==> src/rtl/f2h_sdram_arbiter_if.sv <==
// ============================================================================
// Module   : f2h_sdram_arbiter_if
// Function : Avalon-MM bus bundle used on both sides of the F2H SDRAM arbiter.
// Revision : 1.0
// ============================================================================
`default_nettype none

interface f2h_sdram_arbiter_if #(
  parameter int ADDR_W  = 32,
  parameter int DATA_W  = 32,
  parameter int BURST_W = 5
);
  logic [ADDR_W-1:0]   address;
  logic [BURST_W-1:0]  burstcount;
  logic                read;
  logic                write;
  logic [DATA_W-1:0]   writedata;
  logic [DATA_W/8-1:0] byteenable;
  logic                waitrequest;
  logic [DATA_W-1:0]   readdata;
  logic                readdatavalid;

  modport master (
    output address, burstcount, read, write, writedata, byteenable,
    input  waitrequest, readdata, readdatavalid
  );

  modport slave (
    input  address, burstcount, read, write, writedata, byteenable,
    output waitrequest, readdata, readdatavalid
  );
endinterface

`default_nettype wire

==> src/rtl/f2h_sdram_arbiter.sv <==
// ============================================================================
// Module   : f2h_sdram_arbiter
// Function : Two-requester round-robin Avalon-MM arbiter with burst locking
//            and in-order read-response routing for HPS F2H SDRAM port 0.
//            Define F2H_ARB_FIXED_PRIO_EN to give s0 fixed priority.
// Revision : 1.0
// ============================================================================
`default_nettype none

module f2h_sdram_arbiter #(
  parameter int ADDR_W      = 32,
  parameter int DATA_W      = 32,
  parameter int BURST_W     = 5,
  parameter int MAX_PENDING = 8
) (
  input  wire logic             clk,
  input  wire logic             reset,
  f2h_sdram_arbiter_if.slave    s0,
  f2h_sdram_arbiter_if.slave    s1,
  f2h_sdram_arbiter_if.master   m
);

  localparam int PTR_W = (MAX_PENDING > 1) ? $clog2(MAX_PENDING) : 1;
  localparam logic [PTR_W:0] C_FULL = (PTR_W+1)'(MAX_PENDING);
  localparam logic [BURST_W-1:0] C_ONE = BURST_W'(1);

  typedef enum logic [1:0] {
    IDLE   = 2'd0,
    GRANT  = 2'd1,
    WBURST = 2'd2
  } state_t;

  state_t              state_q, state_d;
  logic                grant_q, grant_d;
  logic                last_grant_q, last_grant_d;
  logic [BURST_W-1:0]  remaining_q, remaining_d;
  logic [BURST_W-1:0]  wburst_bc_q, wburst_bc_d;

  logic                fifo_id_q [MAX_PENDING];
  logic                fifo_id_d [MAX_PENDING];
  logic [BURST_W-1:0]  fifo_bc_q [MAX_PENDING];
  logic [BURST_W-1:0]  fifo_bc_d [MAX_PENDING];
  logic [PTR_W-1:0]    wr_ptr_q, wr_ptr_d, rd_ptr_q, rd_ptr_d;
  logic [PTR_W:0]      count_q, count_d;
  logic [BURST_W-1:0]  beat_cnt_q, beat_cnt_d;

  logic [ADDR_W-1:0]   sel_address;
  logic [BURST_W-1:0]  sel_bc, sel_bc_norm, m_bc;
  logic                sel_read, sel_write;
  logic [DATA_W-1:0]   sel_writedata;
  logic [DATA_W/8-1:0] sel_byteenable;
  logic                fifo_full, fifo_empty, req0, req1, tie_pick;
  logic                m_read_o, m_write_o, grant_wait, push, pop, rd_beat;
  logic                head_id;
  logic [BURST_W-1:0]  head_bc;

  assign sel_address    = grant_q ? s1.address    : s0.address;
  assign sel_bc         = grant_q ? s1.burstcount : s0.burstcount;
  assign sel_read       = grant_q ? s1.read       : s0.read;
  assign sel_write      = grant_q ? s1.write      : s0.write;
  assign sel_writedata  = grant_q ? s1.writedata  : s0.writedata;
  assign sel_byteenable = grant_q ? s1.byteenable : s0.byteenable;
  assign sel_bc_norm    = (sel_bc == '0) ? C_ONE : sel_bc;

  assign fifo_full  = (count_q == C_FULL);
  assign fifo_empty = (count_q == '0);
  assign req0 = s0.write | (s0.read & ~fifo_full);
  assign req1 = s1.write | (s1.read & ~fifo_full);

`ifdef F2H_ARB_FIXED_PRIO_EN
  assign tie_pick = 1'b0;
`else
  assign tie_pick = ~last_grant_q;
`endif

  always_comb begin
    state_d      = state_q;
    grant_d      = grant_q;
    last_grant_d = last_grant_q;
    remaining_d  = remaining_q;
    wburst_bc_d  = wburst_bc_q;
    m_read_o     = 1'b0;
    m_write_o    = 1'b0;
    m_bc         = sel_bc;
    grant_wait   = 1'b1;
    push         = 1'b0;
    case (state_q)
      IDLE: begin
        if (req0 | req1) begin
          state_d = GRANT;
          grant_d = (req0 & req1) ? tie_pick : req1;
        end
      end
      GRANT: begin
        // Writes take precedence if a requester illegally asserts both
        m_write_o  = sel_write;
        m_read_o   = sel_read & ~sel_write & ~fifo_full;
        grant_wait = ~(m_read_o | m_write_o) | m.waitrequest;
        if (m_read_o & ~m.waitrequest) begin
          push         = 1'b1;
          last_grant_d = grant_q;
          state_d      = IDLE;
        end else if (m_write_o & ~m.waitrequest) begin
          if (sel_bc_norm == C_ONE) begin
            last_grant_d = grant_q;
            state_d      = IDLE;
          end else begin
            remaining_d = sel_bc_norm - C_ONE;
            wburst_bc_d = sel_bc_norm;
            state_d     = WBURST;
          end
        end else if (~sel_read & ~sel_write) begin
          state_d = IDLE;
        end
      end
      WBURST: begin
        m_write_o  = sel_write;
        m_bc       = wburst_bc_q;
        grant_wait = ~sel_write | m.waitrequest;
        if (sel_write & ~m.waitrequest) begin
          remaining_d = remaining_q - C_ONE;
          if (remaining_q == C_ONE) begin
            last_grant_d = grant_q;
            state_d      = IDLE;
          end
        end
      end
      default: state_d = IDLE;
    endcase
  end

  // Read return: head of the tag FIFO names the owner of every returning beat
  assign head_id = fifo_id_q[rd_ptr_q];
  assign head_bc = fifo_bc_q[rd_ptr_q];
  assign rd_beat = m.readdatavalid & ~fifo_empty;
  assign pop     = rd_beat & ((beat_cnt_q + C_ONE) == head_bc);

  always_comb begin
    fifo_id_d  = fifo_id_q;
    fifo_bc_d  = fifo_bc_q;
    beat_cnt_d = beat_cnt_q;
    if (push) begin
      fifo_id_d[wr_ptr_q] = grant_q;
      fifo_bc_d[wr_ptr_q] = sel_bc_norm;
    end
    if (rd_beat) beat_cnt_d = pop ? '0 : beat_cnt_q + C_ONE;
    wr_ptr_d = wr_ptr_q + {{(PTR_W-1){1'b0}}, push};
    rd_ptr_d = rd_ptr_q + {{(PTR_W-1){1'b0}}, pop};
    count_d  = count_q + {{PTR_W{1'b0}}, push} - {{PTR_W{1'b0}}, pop};
  end

  always_ff @(posedge clk) begin
    if (reset) begin
      state_q      <= IDLE;
      grant_q      <= 1'b0;
      last_grant_q <= 1'b1;
      remaining_q  <= '0;
      wburst_bc_q  <= '0;
      wr_ptr_q     <= '0;
      rd_ptr_q     <= '0;
      count_q      <= '0;
      beat_cnt_q   <= '0;
    end else begin
      state_q      <= state_d;
      grant_q      <= grant_d;
      last_grant_q <= last_grant_d;
      remaining_q  <= remaining_d;
      wburst_bc_q  <= wburst_bc_d;
      wr_ptr_q     <= wr_ptr_d;
      rd_ptr_q     <= rd_ptr_d;
      count_q      <= count_d;
      beat_cnt_q   <= beat_cnt_d;
    end
  end

  // Tag storage needs no reset: entries are only read while count_q is non-zero
  always_ff @(posedge clk) begin
    fifo_id_q <= fifo_id_d;
    fifo_bc_q <= fifo_bc_d;
  end

  assign m.address    = sel_address;
  assign m.burstcount = m_bc;
  assign m.read       = m_read_o;
  assign m.write      = m_write_o;
  assign m.writedata  = sel_writedata;
  assign m.byteenable = sel_byteenable;

  assign s0.waitrequest   = grant_q ? 1'b1 : grant_wait;
  assign s1.waitrequest   = grant_q ? grant_wait : 1'b1;
  assign s0.readdata      = m.readdata;
  assign s1.readdata      = m.readdata;
  assign s0.readdatavalid = rd_beat & ~head_id;
  assign s1.readdatavalid = rd_beat & head_id;

endmodule

`default_nettype wire

==> src/flat_wrapper.sv <==
// flat-port wrapper written by rule: the top's interface ports become plain ports
module f2h_sdram_arbiter_flat 
#(
  parameter int ADDR_W      = 32,
  parameter int DATA_W      = 32,
  parameter int BURST_W     = 5,
  parameter int MAX_PENDING = 8
)
  (clk, reset, s0_address, s0_burstcount, s0_read, s0_write, s0_writedata, s0_byteenable, s0_waitrequest, s0_readdata, s0_readdatavalid, s1_address, s1_burstcount, s1_read, s1_write, s1_writedata, s1_byteenable, s1_waitrequest, s1_readdata, s1_readdatavalid, m_address, m_burstcount, m_read, m_write, m_writedata, m_byteenable, m_waitrequest, m_readdata, m_readdatavalid);
  f2h_sdram_arbiter_if #(.ADDR_W(ADDR_W), .DATA_W(DATA_W), .BURST_W(BURST_W)) s0_i ();
  f2h_sdram_arbiter_if #(.ADDR_W(ADDR_W), .DATA_W(DATA_W), .BURST_W(BURST_W)) s1_i ();
  f2h_sdram_arbiter_if #(.ADDR_W(ADDR_W), .DATA_W(DATA_W), .BURST_W(BURST_W)) m_i ();
  input  wire logic clk;
  input  wire logic reset;
  input wire logic [$bits(s0_i.address)-1:0] s0_address;
  input wire logic [$bits(s0_i.burstcount)-1:0] s0_burstcount;
  input wire logic [$bits(s0_i.read)-1:0] s0_read;
  input wire logic [$bits(s0_i.write)-1:0] s0_write;
  input wire logic [$bits(s0_i.writedata)-1:0] s0_writedata;
  input wire logic [$bits(s0_i.byteenable)-1:0] s0_byteenable;
  output wire logic [$bits(s0_i.waitrequest)-1:0] s0_waitrequest;
  output wire logic [$bits(s0_i.readdata)-1:0] s0_readdata;
  output wire logic [$bits(s0_i.readdatavalid)-1:0] s0_readdatavalid;
  input wire logic [$bits(s1_i.address)-1:0] s1_address;
  input wire logic [$bits(s1_i.burstcount)-1:0] s1_burstcount;
  input wire logic [$bits(s1_i.read)-1:0] s1_read;
  input wire logic [$bits(s1_i.write)-1:0] s1_write;
  input wire logic [$bits(s1_i.writedata)-1:0] s1_writedata;
  input wire logic [$bits(s1_i.byteenable)-1:0] s1_byteenable;
  output wire logic [$bits(s1_i.waitrequest)-1:0] s1_waitrequest;
  output wire logic [$bits(s1_i.readdata)-1:0] s1_readdata;
  output wire logic [$bits(s1_i.readdatavalid)-1:0] s1_readdatavalid;
  output wire logic [$bits(m_i.address)-1:0] m_address;
  output wire logic [$bits(m_i.burstcount)-1:0] m_burstcount;
  output wire logic [$bits(m_i.read)-1:0] m_read;
  output wire logic [$bits(m_i.write)-1:0] m_write;
  output wire logic [$bits(m_i.writedata)-1:0] m_writedata;
  output wire logic [$bits(m_i.byteenable)-1:0] m_byteenable;
  input wire logic [$bits(m_i.waitrequest)-1:0] m_waitrequest;
  input wire logic [$bits(m_i.readdata)-1:0] m_readdata;
  input wire logic [$bits(m_i.readdatavalid)-1:0] m_readdatavalid;
  assign s0_i.address = s0_address;
  assign s0_i.burstcount = s0_burstcount;
  assign s0_i.read = s0_read;
  assign s0_i.write = s0_write;
  assign s0_i.writedata = s0_writedata;
  assign s0_i.byteenable = s0_byteenable;
  assign s0_waitrequest = s0_i.waitrequest;
  assign s0_readdata = s0_i.readdata;
  assign s0_readdatavalid = s0_i.readdatavalid;
  assign s1_i.address = s1_address;
  assign s1_i.burstcount = s1_burstcount;
  assign s1_i.read = s1_read;
  assign s1_i.write = s1_write;
  assign s1_i.writedata = s1_writedata;
  assign s1_i.byteenable = s1_byteenable;
  assign s1_waitrequest = s1_i.waitrequest;
  assign s1_readdata = s1_i.readdata;
  assign s1_readdatavalid = s1_i.readdatavalid;
  assign m_address = m_i.address;
  assign m_burstcount = m_i.burstcount;
  assign m_read = m_i.read;
  assign m_write = m_i.write;
  assign m_writedata = m_i.writedata;
  assign m_byteenable = m_i.byteenable;
  assign m_i.waitrequest = m_waitrequest;
  assign m_i.readdata = m_readdata;
  assign m_i.readdatavalid = m_readdatavalid;
  f2h_sdram_arbiter #(.ADDR_W(ADDR_W), .DATA_W(DATA_W), .BURST_W(BURST_W), .MAX_PENDING(MAX_PENDING)) u_core (.clk(clk), .reset(reset), .s0(s0_i), .s1(s1_i), .m(m_i));
endmodule
==> config.mk <==
export PLATFORM = asap7
export DESIGN_NAME = f2h_sdram_arbiter_flat
export DESIGN_NICKNAME = d
export VERILOG_FILES = /design/src/rtl/f2h_sdram_arbiter_if.sv /design/src/rtl/f2h_sdram_arbiter.sv /design/src/flat_wrapper.sv
export SDC_FILE = /design/constraint.sdc
export NUM_CORES = 1
export LEC_CHECK = 0
export BUFFER_PORTS_ARGS = -buffer_cell BUFx2_ASAP7_75t_R
export CELL_PAD_IN_SITES_DETAIL_PLACEMENT = 0
export CELL_PAD_IN_SITES_GLOBAL_PLACEMENT = 2
export CORE_ASPECT_RATIO = 1.1
export CORE_MARGIN = 1
export CORE_UTILIZATION = 29
export CORNER = BC
export CTS_BUF_LIST = BUFx16f_ASAP7_75t_R
export CTS_CLUSTER_SIZE = 8
export DETAILED_ROUTE_END_ITERATION = 10
export PLACE_DENSITY_LB_ADDON = 0.1
export SYNTH_ARGS = -nofsm -noshare
export SYNTH_HDL_FRONTEND = slang
export SYNTH_SLANG_ARGS = --single-unit
export TNS_END_PERCENT = 10
==> constraint.sdc <==
# times in ps, capacitances in fF
create_clock -name clk -period 650 [get_ports clk]
set_input_delay 130 -clock clk [delete_from_list [all_inputs] [get_ports clk]]
set_output_delay 130 -clock clk [all_outputs]
set_load 1 [all_outputs]
=== Word-level counts from Yosys, hierarchy flattened ===
Cells that the tools add are included.

* Bits in registers: 77
* Bits in latches: 0
* Bits in writable memories: 0
* ROM bits: 0
* Input port bits: 186
* Output and inout port bits: 143
* Logic and storage cells: 139
* Memories kept: 0

* $add $sub $neg: 7
* Multiply operators: 0
* Div/mod/pow operators: 0
* Order comparisons: 3
* Equal/unequal tests: 15
* Shifts and indexed selects: 0
* Muxes and demuxes: 48
* Bitwise operators: 30
* Reductions and logical operators: 11

{| class="wikitable"
|+ Operators with widths
! operator !! number
|-
| $mux W32 || 2
|-
| $mux W5 || 11
|-
| $bwmux W40 || 1
|-
| $mux W1 || 17
|-
| $bmux W5 S3 || 1
|-
| $demux W5 S3 || 1
|-
| $mux W2 || 7
|-
| $and A1 B1 Y1 || 12
|-
| $eq A5 B1 Y1 const B || 2
|-
| $not A1 Y1 || 10
|-
| $pmux W5 S2 || 1
|-
| $reduce_and A5 Y1 || 2
|-
| $sub A5 B1 Y5 const B || 2
|-
| $bwmux W8 || 1
|-
| $ge A4 B4 Y1 const B || 2
|-
| $ne A2 B1 Y1 const B || 4
|-
| $not A3 Y4 || 2
|-
| $reduce_and A4 Y1 || 2
|-
| $add A3 B1 Y3 || 2
|-
| $ne A3 B1 Y1 const B || 2
|-
| $or A1 B1 Y1 || 6
|-
| $pmux W2 S3 || 1
|-
| $add A5 B1 Y5 const B || 1
|-
| $eq A5 B5 Y1 || 1
|-
| other kinds (19) || 21
|}

=== Logic depth before layout (Yosys ltp) ===
Gate-level depths: netlist of run 1.

* Word-level depth: 9
* Gate-level depth with buffers: 13
* Gate-level depth less buffers: 12

=== Worst setup path after synthesis of run 1 ===
OpenSTA, ideal clock, no wires.

* Path type: input-to-reg
* From: in m_readdatavalid
* To: reg u_core.count_q[2]
* Library setup time: 15.0 ps
* Data arrival time: 347.5 ps
* Data required time: 635.0 ps
* Slack: 287.5 ps
* Cell stages on the path: 13
* Path buffers: 2
* Cells stage by stage: INVx1 AO21x1 BUFx2 NOR2x1 OA21x2 OR2x2 AND3x1 BUFx3 AND2x2 FAx1 XNOR2x2 XNOR2x2 AND2x2

* Longest elaborated chain between the ends: 3

{| class="wikitable"
|+ RTL lines
! element !! line !! source
|-
| from (decl) || flat_wrapper.sv:41 || <nowiki>input wire logic [$bits(m_i.readdatavalid)-1:0] m_readdatavalid;</nowiki>
|-
| $and A1 B1 Y1 || f2h_sdram_arbiter.sv:135 || <nowiki>assign rd_beat = m.readdatavalid & ~fifo_empty;</nowiki>
|-
| $and A1 B1 Y1 || f2h_sdram_arbiter.sv:136 || <nowiki>assign pop = rd_beat & ((beat_cnt_q + C_ONE) == head_bc);</nowiki>
|-
| $sub A4 B1 Y4 || f2h_sdram_arbiter.sv:149 || <nowiki>count_d = count_q + {{PTR_W{1'b0}}, push} - {{PTR_W{1'b0}}, pop};</nowiki>
|-
| to (signal assigned) || f2h_sdram_arbiter.sv:171 || <nowiki>count_q <= count_d;</nowiki>
|-
| to (decl) || f2h_sdram_arbiter.sv:44 || <nowiki>logic [PTR_W:0] count_q, count_d;</nowiki>
|}

No other way between the ends.
A chain may end at the register's enable or synchronous reset.

=== Worst setup path after layout of run 1 ===
* From: reg u_core.grant_q
* To: out m_burstcount[2]

* Longest elaborated chain between the ends: 2

{| class="wikitable"
|+ RTL lines
! element !! line !! source
|-
| from (decl) || f2h_sdram_arbiter.sv:34 || <nowiki>logic grant_q, grant_d;</nowiki>
|-
| from (signal assigned) || f2h_sdram_arbiter.sv:165 || <nowiki>grant_q <= grant_d;</nowiki>
|-
| $mux W5 || f2h_sdram_arbiter.sv:58 || <nowiki>assign sel_bc = grant_q ? s1.burstcount : s0.burstcount;</nowiki>
|-
| $mux W5 || f2h_sdram_arbiter.sv:87 || <nowiki>case (state_q)</nowiki>
|-
| to (decl) || flat_wrapper.sv:34 || <nowiki>output wire logic [$bits(m_i.burstcount)-1:0] m_burstcount;</nowiki>
|}

No other way between the ends.

==> results.md, run 1 <==
- Outcome: finished, final reports clean
- Largest net degree at the start of global routing: 91
- Seq/Total Area, Yosys: 27.2%
- Tot Pwr: 684 µW
- Synth unique cells: 39
- Post-CTS sizing: 0
- Die Area: 356 µm²
- Setup Buffers After CTS: 0
- Initial core utilization: 29.3%
- TritonCTS clock tree: done
- Nets: 1052
- IO Count: 329
- Share of cells above drive strength 1: 53.3%
- Hold WC Path Type: flop to flop
- Hpwl dp: 1870 µm
- Routed WL per cell: 2.38 µm
- Period utilization: 63.4%
- Most used DFF post-synth: DFFHQNx1
- Maximum clock rate: 2.43 GHz
- Max VDD drop: 3020 µV
- Clock tree buffer depth: 2
- Cts hold-fix bufs: 0
- Most frequent cells in the layout: 232 x BUFx2, 102 x NAND2x1, 98 x AO21x1
- Total grt overflow: 0
- Slew HR: 26.1%
- Avg Cell Area, Syn: 0.113 µm²
- R2R Setup Slk: 240 ps
- Layout Skew: 4.53 ps
- DRT iter0 DRCs: 94
- Fillcell total: 1412
- Gr usage total: 7.99%
- CP Class: flop to output port
- Gpl congestion: 0.605
- Ys async rst share: 0%
- Least-Margin Pin Slew: 236 ps
- Net Count, Synth: 918
- Vias per cell: 6.78
- CORE AREA: 281 µm²
- CP Data Arrival Time: 282 ps
- Element type at the critical path start: flop
- Count of pins over their slew limit: 0
- Count of final hold-check violations: 0
- Vias: 6777
- Synth Instances: 731
- Most common cell after layout, fill and taps aside: BUFx2
- Port buffer count: 232
- Final Setup Violations: 0
- Worst skew pair latency: 40 ps
- Pleak: 0.0674 µW
- Post-synthesis register bit count: 77
- Area Overhead vs Synth: 19.9%
- Number of global-route vias before repair: 6525
- Root Driver: BUFx16f
- Die width: 18.1 µm
- Detailed-route DRC error count: 0
- PD cells: 6920 nW/µm²
- Setup TNS: 0 ps
- Synth warn: 1
- Max-cap violations: 0
- Post-DRT Antenna Nets: 0
- Clk slew on worst S/H paths: 13 ps
- Dpl cell area: 94.7 µm²
- Crit path time final: 412 ps
- Mapped Area: 82.5 µm²
- DIE HEIGHT: 19.7 µm
- CP required: 520 ps
- RSZ-0062 raised after global routing: no
- Type of destination of the critical path: output port
- Final Cell Area: 98.9 µm²
- CTS Sinks: 77
- First drt pass iteration count: 4
- Critical-path maximum fanout: 77
- CTS H-tree depth: 3
- Final WL: 2380 µm
- CTS Buf Count: 9
- First-pass GRT wire length: 3530 µm
- Diode count: 0
- Row count: 65
==> flip-flops by register name (all words and copies together), names as in the netlist <==
register             flops
u_core.fifo_id_q         8
u_core.wburst_bc_q       5
u_core.rd_ptr_q          3
u_core.beat_cnt_q        5
u_core.count_q           4
u_core.wr_ptr_q          3
u_core.grant_q           1
u_core.last_grant_q      1
u_core.fifo_bc_q        40
u_core.remaining_q       5
u_core.state_q           2
==> kinds of logic (layout without fill, tap and decap cells) <==
| logic type | after synthesis | after routing | share of synthesized area (%) |
|---|---|---|---|
| AOI/OAI and AO/OA | 228 | 228 | 28.8 |
| xor gates and xnor gates | 9 | 9 | 1.75 |
| adders and majority gates | 1 | 1 | 0.247 |
| buffers and inverters | 144 | 283 | 12.3 |
| DFF | 77 | 77 | 27.2 |
| and+or+nand+nor | 272 | 272 | 29.7 |
==> power by group <==
part           total, µW  internal, µW  switching, µW  leakage [µW]
clock                259           171           88.0       0.00417
combinational        213           119           94.1        0.0525
sequential           213           201           11.4        0.0108
total                684           490            193        0.0674
==> path summary, 6_finish.rpt <==
path | from | to | depth (start not counted)
min | u_core.fifo_bc_q[37] | u_core.fifo_bc_q[37] | 2
min reg2reg | u_core.fifo_bc_q[37] | u_core.fifo_bc_q[37] | 2
max | u_core.grant_q | m_burstcount[2] | 5
max reg2reg | u_core.rd_ptr_q[1] | u_core.count_q[2] | 12
==> Yosys cell counts, types with 9 or more instances <==
cell      number  area share (%)
NAND2x1      102              11
BUFx2         99             8.8
AO21x1        98              10
AND2x2        97              10
DFFHQNx1      77              27
OA21x2        66             8.2
INVx1         31             1.6
AOI21x1       22             3.1
OR3x1         22             2.3
OA211x2       15             2.1
NOR2x1        12             1.3
OR2x2         11             1.2
AND3x1         9            0.95
==> worst max-delay path: stages, from the launching register on <==
cell	delay, ps
DFFHQNx1	43
BUFx3	32
AND2x2	45
AO21x1	39
OA21x2	28
BUFx2	14
==> per-stage QoR <==
step / util [%] / std cells / hold WS (ps) / setup WS, ps
final: 35.1 / 1000 / 44.6 / 238
after floorplan: - / 731 / 42.9 / 288
after global placement: 33.6 / 984 / 44.5 / 240
after detailed placement: 33.6 / 984 / 44.0 / 233
after global routing: 35.1 / 1000 / 45.7 / 223
after CTS: 35.1 / 1000 / 44.7 / 237
==> cell type report <==
type / count / area (µm²) / area share, %
Clock buffer: 12 / 3.85 / 3.89
Clock inverter: 4 / 0.350 / 0.354
Inverter: 33 / 1.49 / 1.50
Multi-Input combinational cell: 510 / 49.9 / 50.4
Sequential cell: 77 / 22.5 / 22.7
Tap cell: 130 / 3.79 / 3.83
Timing Repair Buffer: 234 / 17.1 / 17.3
==> routing by layer <==
| layer | vias up | wire [µm] | global-route usage, % |
|---|---|---|---|
| M3 | 490 | 957 | 13.7 |
| M7 | - | 4 | 0.127 |
| M1 | 2658 | - | - |
| M5 | 49 | 136 | 3.33 |
| M2 | 3425 | 874 | 16.3 |
| M6 | 2 | 10 | 0.377 |
| M4 | 153 | 393 | 6.09 |
Power figures use the tool's default switching activity.
==> run 2, diff against run 1 <==
--- a/config.mk
+++ b/config.mk
@@ -5,12 +5,13 @@
 export SDC_FILE = /design/constraint.sdc
 export NUM_CORES = 1
 export LEC_CHECK = 0
+export ABC_AREA = 1
 export BUFFER_PORTS_ARGS = -buffer_cell BUFx2_ASAP7_75t_R
 export CELL_PAD_IN_SITES_DETAIL_PLACEMENT = 0
 export CELL_PAD_IN_SITES_GLOBAL_PLACEMENT = 2
 export CORE_ASPECT_RATIO = 1.1
 export CORE_MARGIN = 1
-export CORE_UTILIZATION = 29
+export CORE_UTILIZATION = 25
 export CORNER = BC
 export CTS_BUF_LIST = BUFx16f_ASAP7_75t_R
 export CTS_CLUSTER_SIZE = 8
==> constraint.sdc (replaced) <==
# times in ps, capacitances in fF
create_clock -name clk -period 370 [get_ports clk]
set_input_delay 74 -clock clk [delete_from_list [all_inputs] [get_ports clk]]
set_output_delay 74 -clock clk [all_outputs]
set_load 1 [all_outputs]
==> run 2 against run 1 <==
  * Clock power rose by 59%
  * Power increased by 81%
  * Global-route usage fell by 1.1 points
  * Area after synthesis is 8.3% higher
  * Die area increased by 23%
  * Final cell count increased by 10%
  * Cell area up 7.3%
  * First-iteration DRC count is 26% lower
  * Hold slack improved by 1.9 ps
==> results.md, run 2 <==
- DIE HEIGHT: 21.8 µm (was 19.7 µm)
- Max-cap violations: 0 (unchanged)
- Max VDD drop: 3250 µV (was 3020 µV)
- Initial core utilization: 25.2% (was 29.3%)
- Top reg by flops: u_core.fifo_bc_q (unchanged)
- Type of destination of the critical path: output port (unchanged)
- CTS Buf Count: 9 (unchanged)
- XOR/XNOR Fraction of Synth Area: 1.99% (was 1.75%)
- Setup TNS: 0 ps (unchanged)
- Mapped Area: 89.3 µm² (was 82.5 µm²)
- Clock tree buffer depth: 2 (unchanged)
- CP Data Arrival Time: 273 ps (was 282 ps)
- CP max-delay cell: DFFHQNx2 (was AND2x2)
- Most common cell in the netlist: AO21x1 (was NAND2x1)
- Ys async rst share: 0% (unchanged)
- CTS Sinks: 77 (unchanged)
- Number of global-route vias before repair: 6676 (was 6525)
- Gpl congestion: 0.557 (was 0.605)
- Post-synth top area share: 25.1% (was 27.2%)
- Pleak: 0.0701 µW (was 0.0674 µW)
- Cells along the critical path: BUFx6f, AND2x2, AO21x1, BUFx3, AO21x1, BUFx2 (was BUFx3, AND2x2, AO21x1, OA21x2, BUFx2)
- Diode count: 0 (unchanged)
- Row count: 73 (was 65)
- Most frequent cells in the layout: 232 x BUFx2, 150 x AO21x1, 94 x AND2x2 (was 232 x BUFx2, 102 x NAND2x1, 98 x AO21x1)
- PD cells: 11700 nW/µm² (was 6920 nW/µm²)
- Synth Instances: 807 (was 731)
- CP most frequent cell: AO21x1
- CP Class: flop to output port (unchanged)
- Largest family of logic cells by synthesized area: simple AND/OR/NAND/NOR gates (unchanged)
- Least-Margin Pin Slew: 168 ps (was 236 ps)
- Pre-CTS WS: 59.7 ps (was 233 ps)
- Most used DFF post-synth: DFFHQNx1 (unchanged)
- Outcome: finished, final reports clean (unchanged)
- Avg Cell Area, Syn: 0.111 µm² (was 0.113 µm²)
- Largest registers: u_core.fifo_bc_q: 40 flops, u_core.fifo_id_q: 8 flops (unchanged)
- CP peak stage delay: 53 ps (was 45 ps)
- Final Setup Violations: 0 (unchanged)
- Most frequent cells after synthesis: 150 x AO21x1, 94 x AND2x2, 91 x BUFx2 (was 102 x NAND2x1, 99 x BUFx2, 98 x AO21x1)
- Hold WC Path Type: flop to flop (unchanged)
- First-pass GRT wire length: 3720 µm (was 3530 µm)
- Layout Skew: 4.13 ps (was 4.53 ps)
- Most common cell after layout, fill and taps aside: BUFx2 (unchanged)
- Worst skew pair latency: 40 ps (about the same)
- M4 WL: 325 µm (was 393 µm)
- Period utilization: 93.9%
- Most area-hungry cell type in the Yosys netlist: DFFHQNx1 (unchanged)
- Vias: 6844 (was 6777)
- Simple-gate area share of the yosys netlist: 29.8% (was 29.7%)
- Count of pins over their slew limit: 0 (unchanged)
- Post-synthesis register bit count: 77 (unchanged)
- Total grt overflow: 0 (unchanged)
- Maximum clock rate: 2.88 GHz
- CP required: 296 ps (was 520 ps)
- Element type at the critical path start: flop (unchanged)
- First drt pass iteration count: 3 (was 4)
- CTS H-tree depth: 3 (unchanged)
- Synth unique cells: 33 (was 39)
- Final worst slack: 22.7 ps (was 238 ps)
- Slew HR: 47.7% (was 26.1%)
- Area Overhead vs Synth: 18.9% (was 19.9%)
- Net Count, Synth: 994 (was 918)
- Crit path time final: 347 ps
- Clk slew on worst S/H paths: 11 ps (was 13 ps)
- Post-DRT Antenna Nets: 0 (unchanged)
- Critical-path maximum fanout: 74 (was 77)
- Root Driver: BUFx16f (unchanged)
- Routed WL per cell: 2.25 µm (was 2.38 µm)
- Port buffer count: 232 (unchanged)
- Count of final hold-check violations: 0 (unchanged)
- Die width: 20.0 µm (was 18.1 µm)
- Max FFs per register: 40 (unchanged)
- Gr usage total: 6.87% (was 7.99%)
- DRT iter0 DRCs: 70 (was 94)
- WL M2: 903 µm (was 874 µm)
- Tot Pwr: 1240 µW (was 684 µW)
- CORE AREA: 354 µm² (was 281 µm²)
- Hpwl dp: 2020 µm (was 1870 µm)
- Post-CTS sizing: 0 (unchanged)
- Synth area leaders: DFFHQNx1 25%, AO21x1 15%, AND2x2 9.2%, NOR2x1 7.8%, BUFx2 7.4% (was DFFHQNx1 27%, NAND2x1 11%, AO21x1 10%, AND2x2 10%, BUFx2 8.8%)
- Adder-Cell Fraction of Synth Area: 0.229% (was 0.247%)
- Compound-gate portion of the synthesized area: 28.1% (was 28.8%)
- IO Count: 329 (unchanged)
- Seq/Total Area, Yosys: 25.1% (was 27.2%)
- Largest net degree at the start of global routing: 75 (was 91)
- Setup Buffers After CTS: 0 (unchanged)
- Detailed-route DRC error count: 0 (unchanged)
- Vias per cell: 6.22 (was 6.78)
- Die Area: 437 µm² (was 356 µm²)
- WL M3: 1110 µm (was 957 µm)
- Cts hold-fix bufs: 0 (unchanged)
- Final WL: 2470 µm (was 2380 µm)
- TritonCTS clock tree: done (unchanged)
- Share of cells above drive strength 1: 46.1% (was 53.3%)
- Nets: 1137 (was 1052)
- Synth warn: 1 (unchanged)
- RSZ-0062 raised after global routing: no (unchanged)
## run 2: logic make-up after synthesis
| group | after synthesis |
|---|---|
| XOR/XNOR | 11 |
| AO/OA/AOI/OAI | 255 |
| flip-flops | 77 |
| buffers and inverters | 189 |
| AND/OR/NAND/NOR | 274 |
| adder cells (fa/ha/maj) | 1 |
## run 2: final timing paths
path                           end  depth (start not counted)  slack, ps                   from
max                m_burstcount[3]                          6         23         u_core.grant_q
min reg2reg  u_core.wburst_bc_q[1]                          2         47  u_core.wburst_bc_q[1]
min          u_core.wburst_bc_q[1]                          2         47  u_core.wburst_bc_q[1]
max reg2reg  u_core.remaining_q[4]                          9         46         u_core.grant_q
## run 2: layout make-up
cell class	instances	area [µm²]
Inverter	76	3.62
Fill cell	1753	248
Clock inverter	6	0.744
Sequential cell	77	22.5
Timing Repair Buffer	245	18.2
Multi-Input combinational cell	541	53.7
Tap cell	146	4.26
Clock buffer	10	3.21
## run 2: power by group
group          internal, µW  total, µW  switching, µW  leakage (µW)
combinational           232        443            212        0.0555
sequential              357        384           27.2        0.0109
clock                   255        411            156       0.00365
total                   844       1240            395        0.0701
## run 2: routing by layer
metal	part of all wire, %	vias up	global-route usage (%)
M7	0	-	0
M4	13	180	4.73
M2	37	3440	13.2
M6	0.16	0	0.142
M5	5.4	27	2.56
M1	-	2821	-
M3	45	376	13.2
## run 2: worst max-delay path: cells and delay by family, from the launching register on
family	cells	cell delay, ps
DFF	1	53
and+or+nand+nor	1	38
buffers and inverters	3	61
AOI/OAI and AO/OA	2	39
## run 2: metrics by stage
stage	hold WS (ps)	util, %	std cells	cell area (µm²)
6_report	46.5	30.0	1101	106
5_1_grt	48.1	30.0	1101	106
4_1_cts	46.9	30.0	1101	106
3_5_place_dp	46.4	28.8	1085	102
3_3_place_gp	46.4	28.8	1085	102
2_1_floorplan	45.0	-	807	89.3
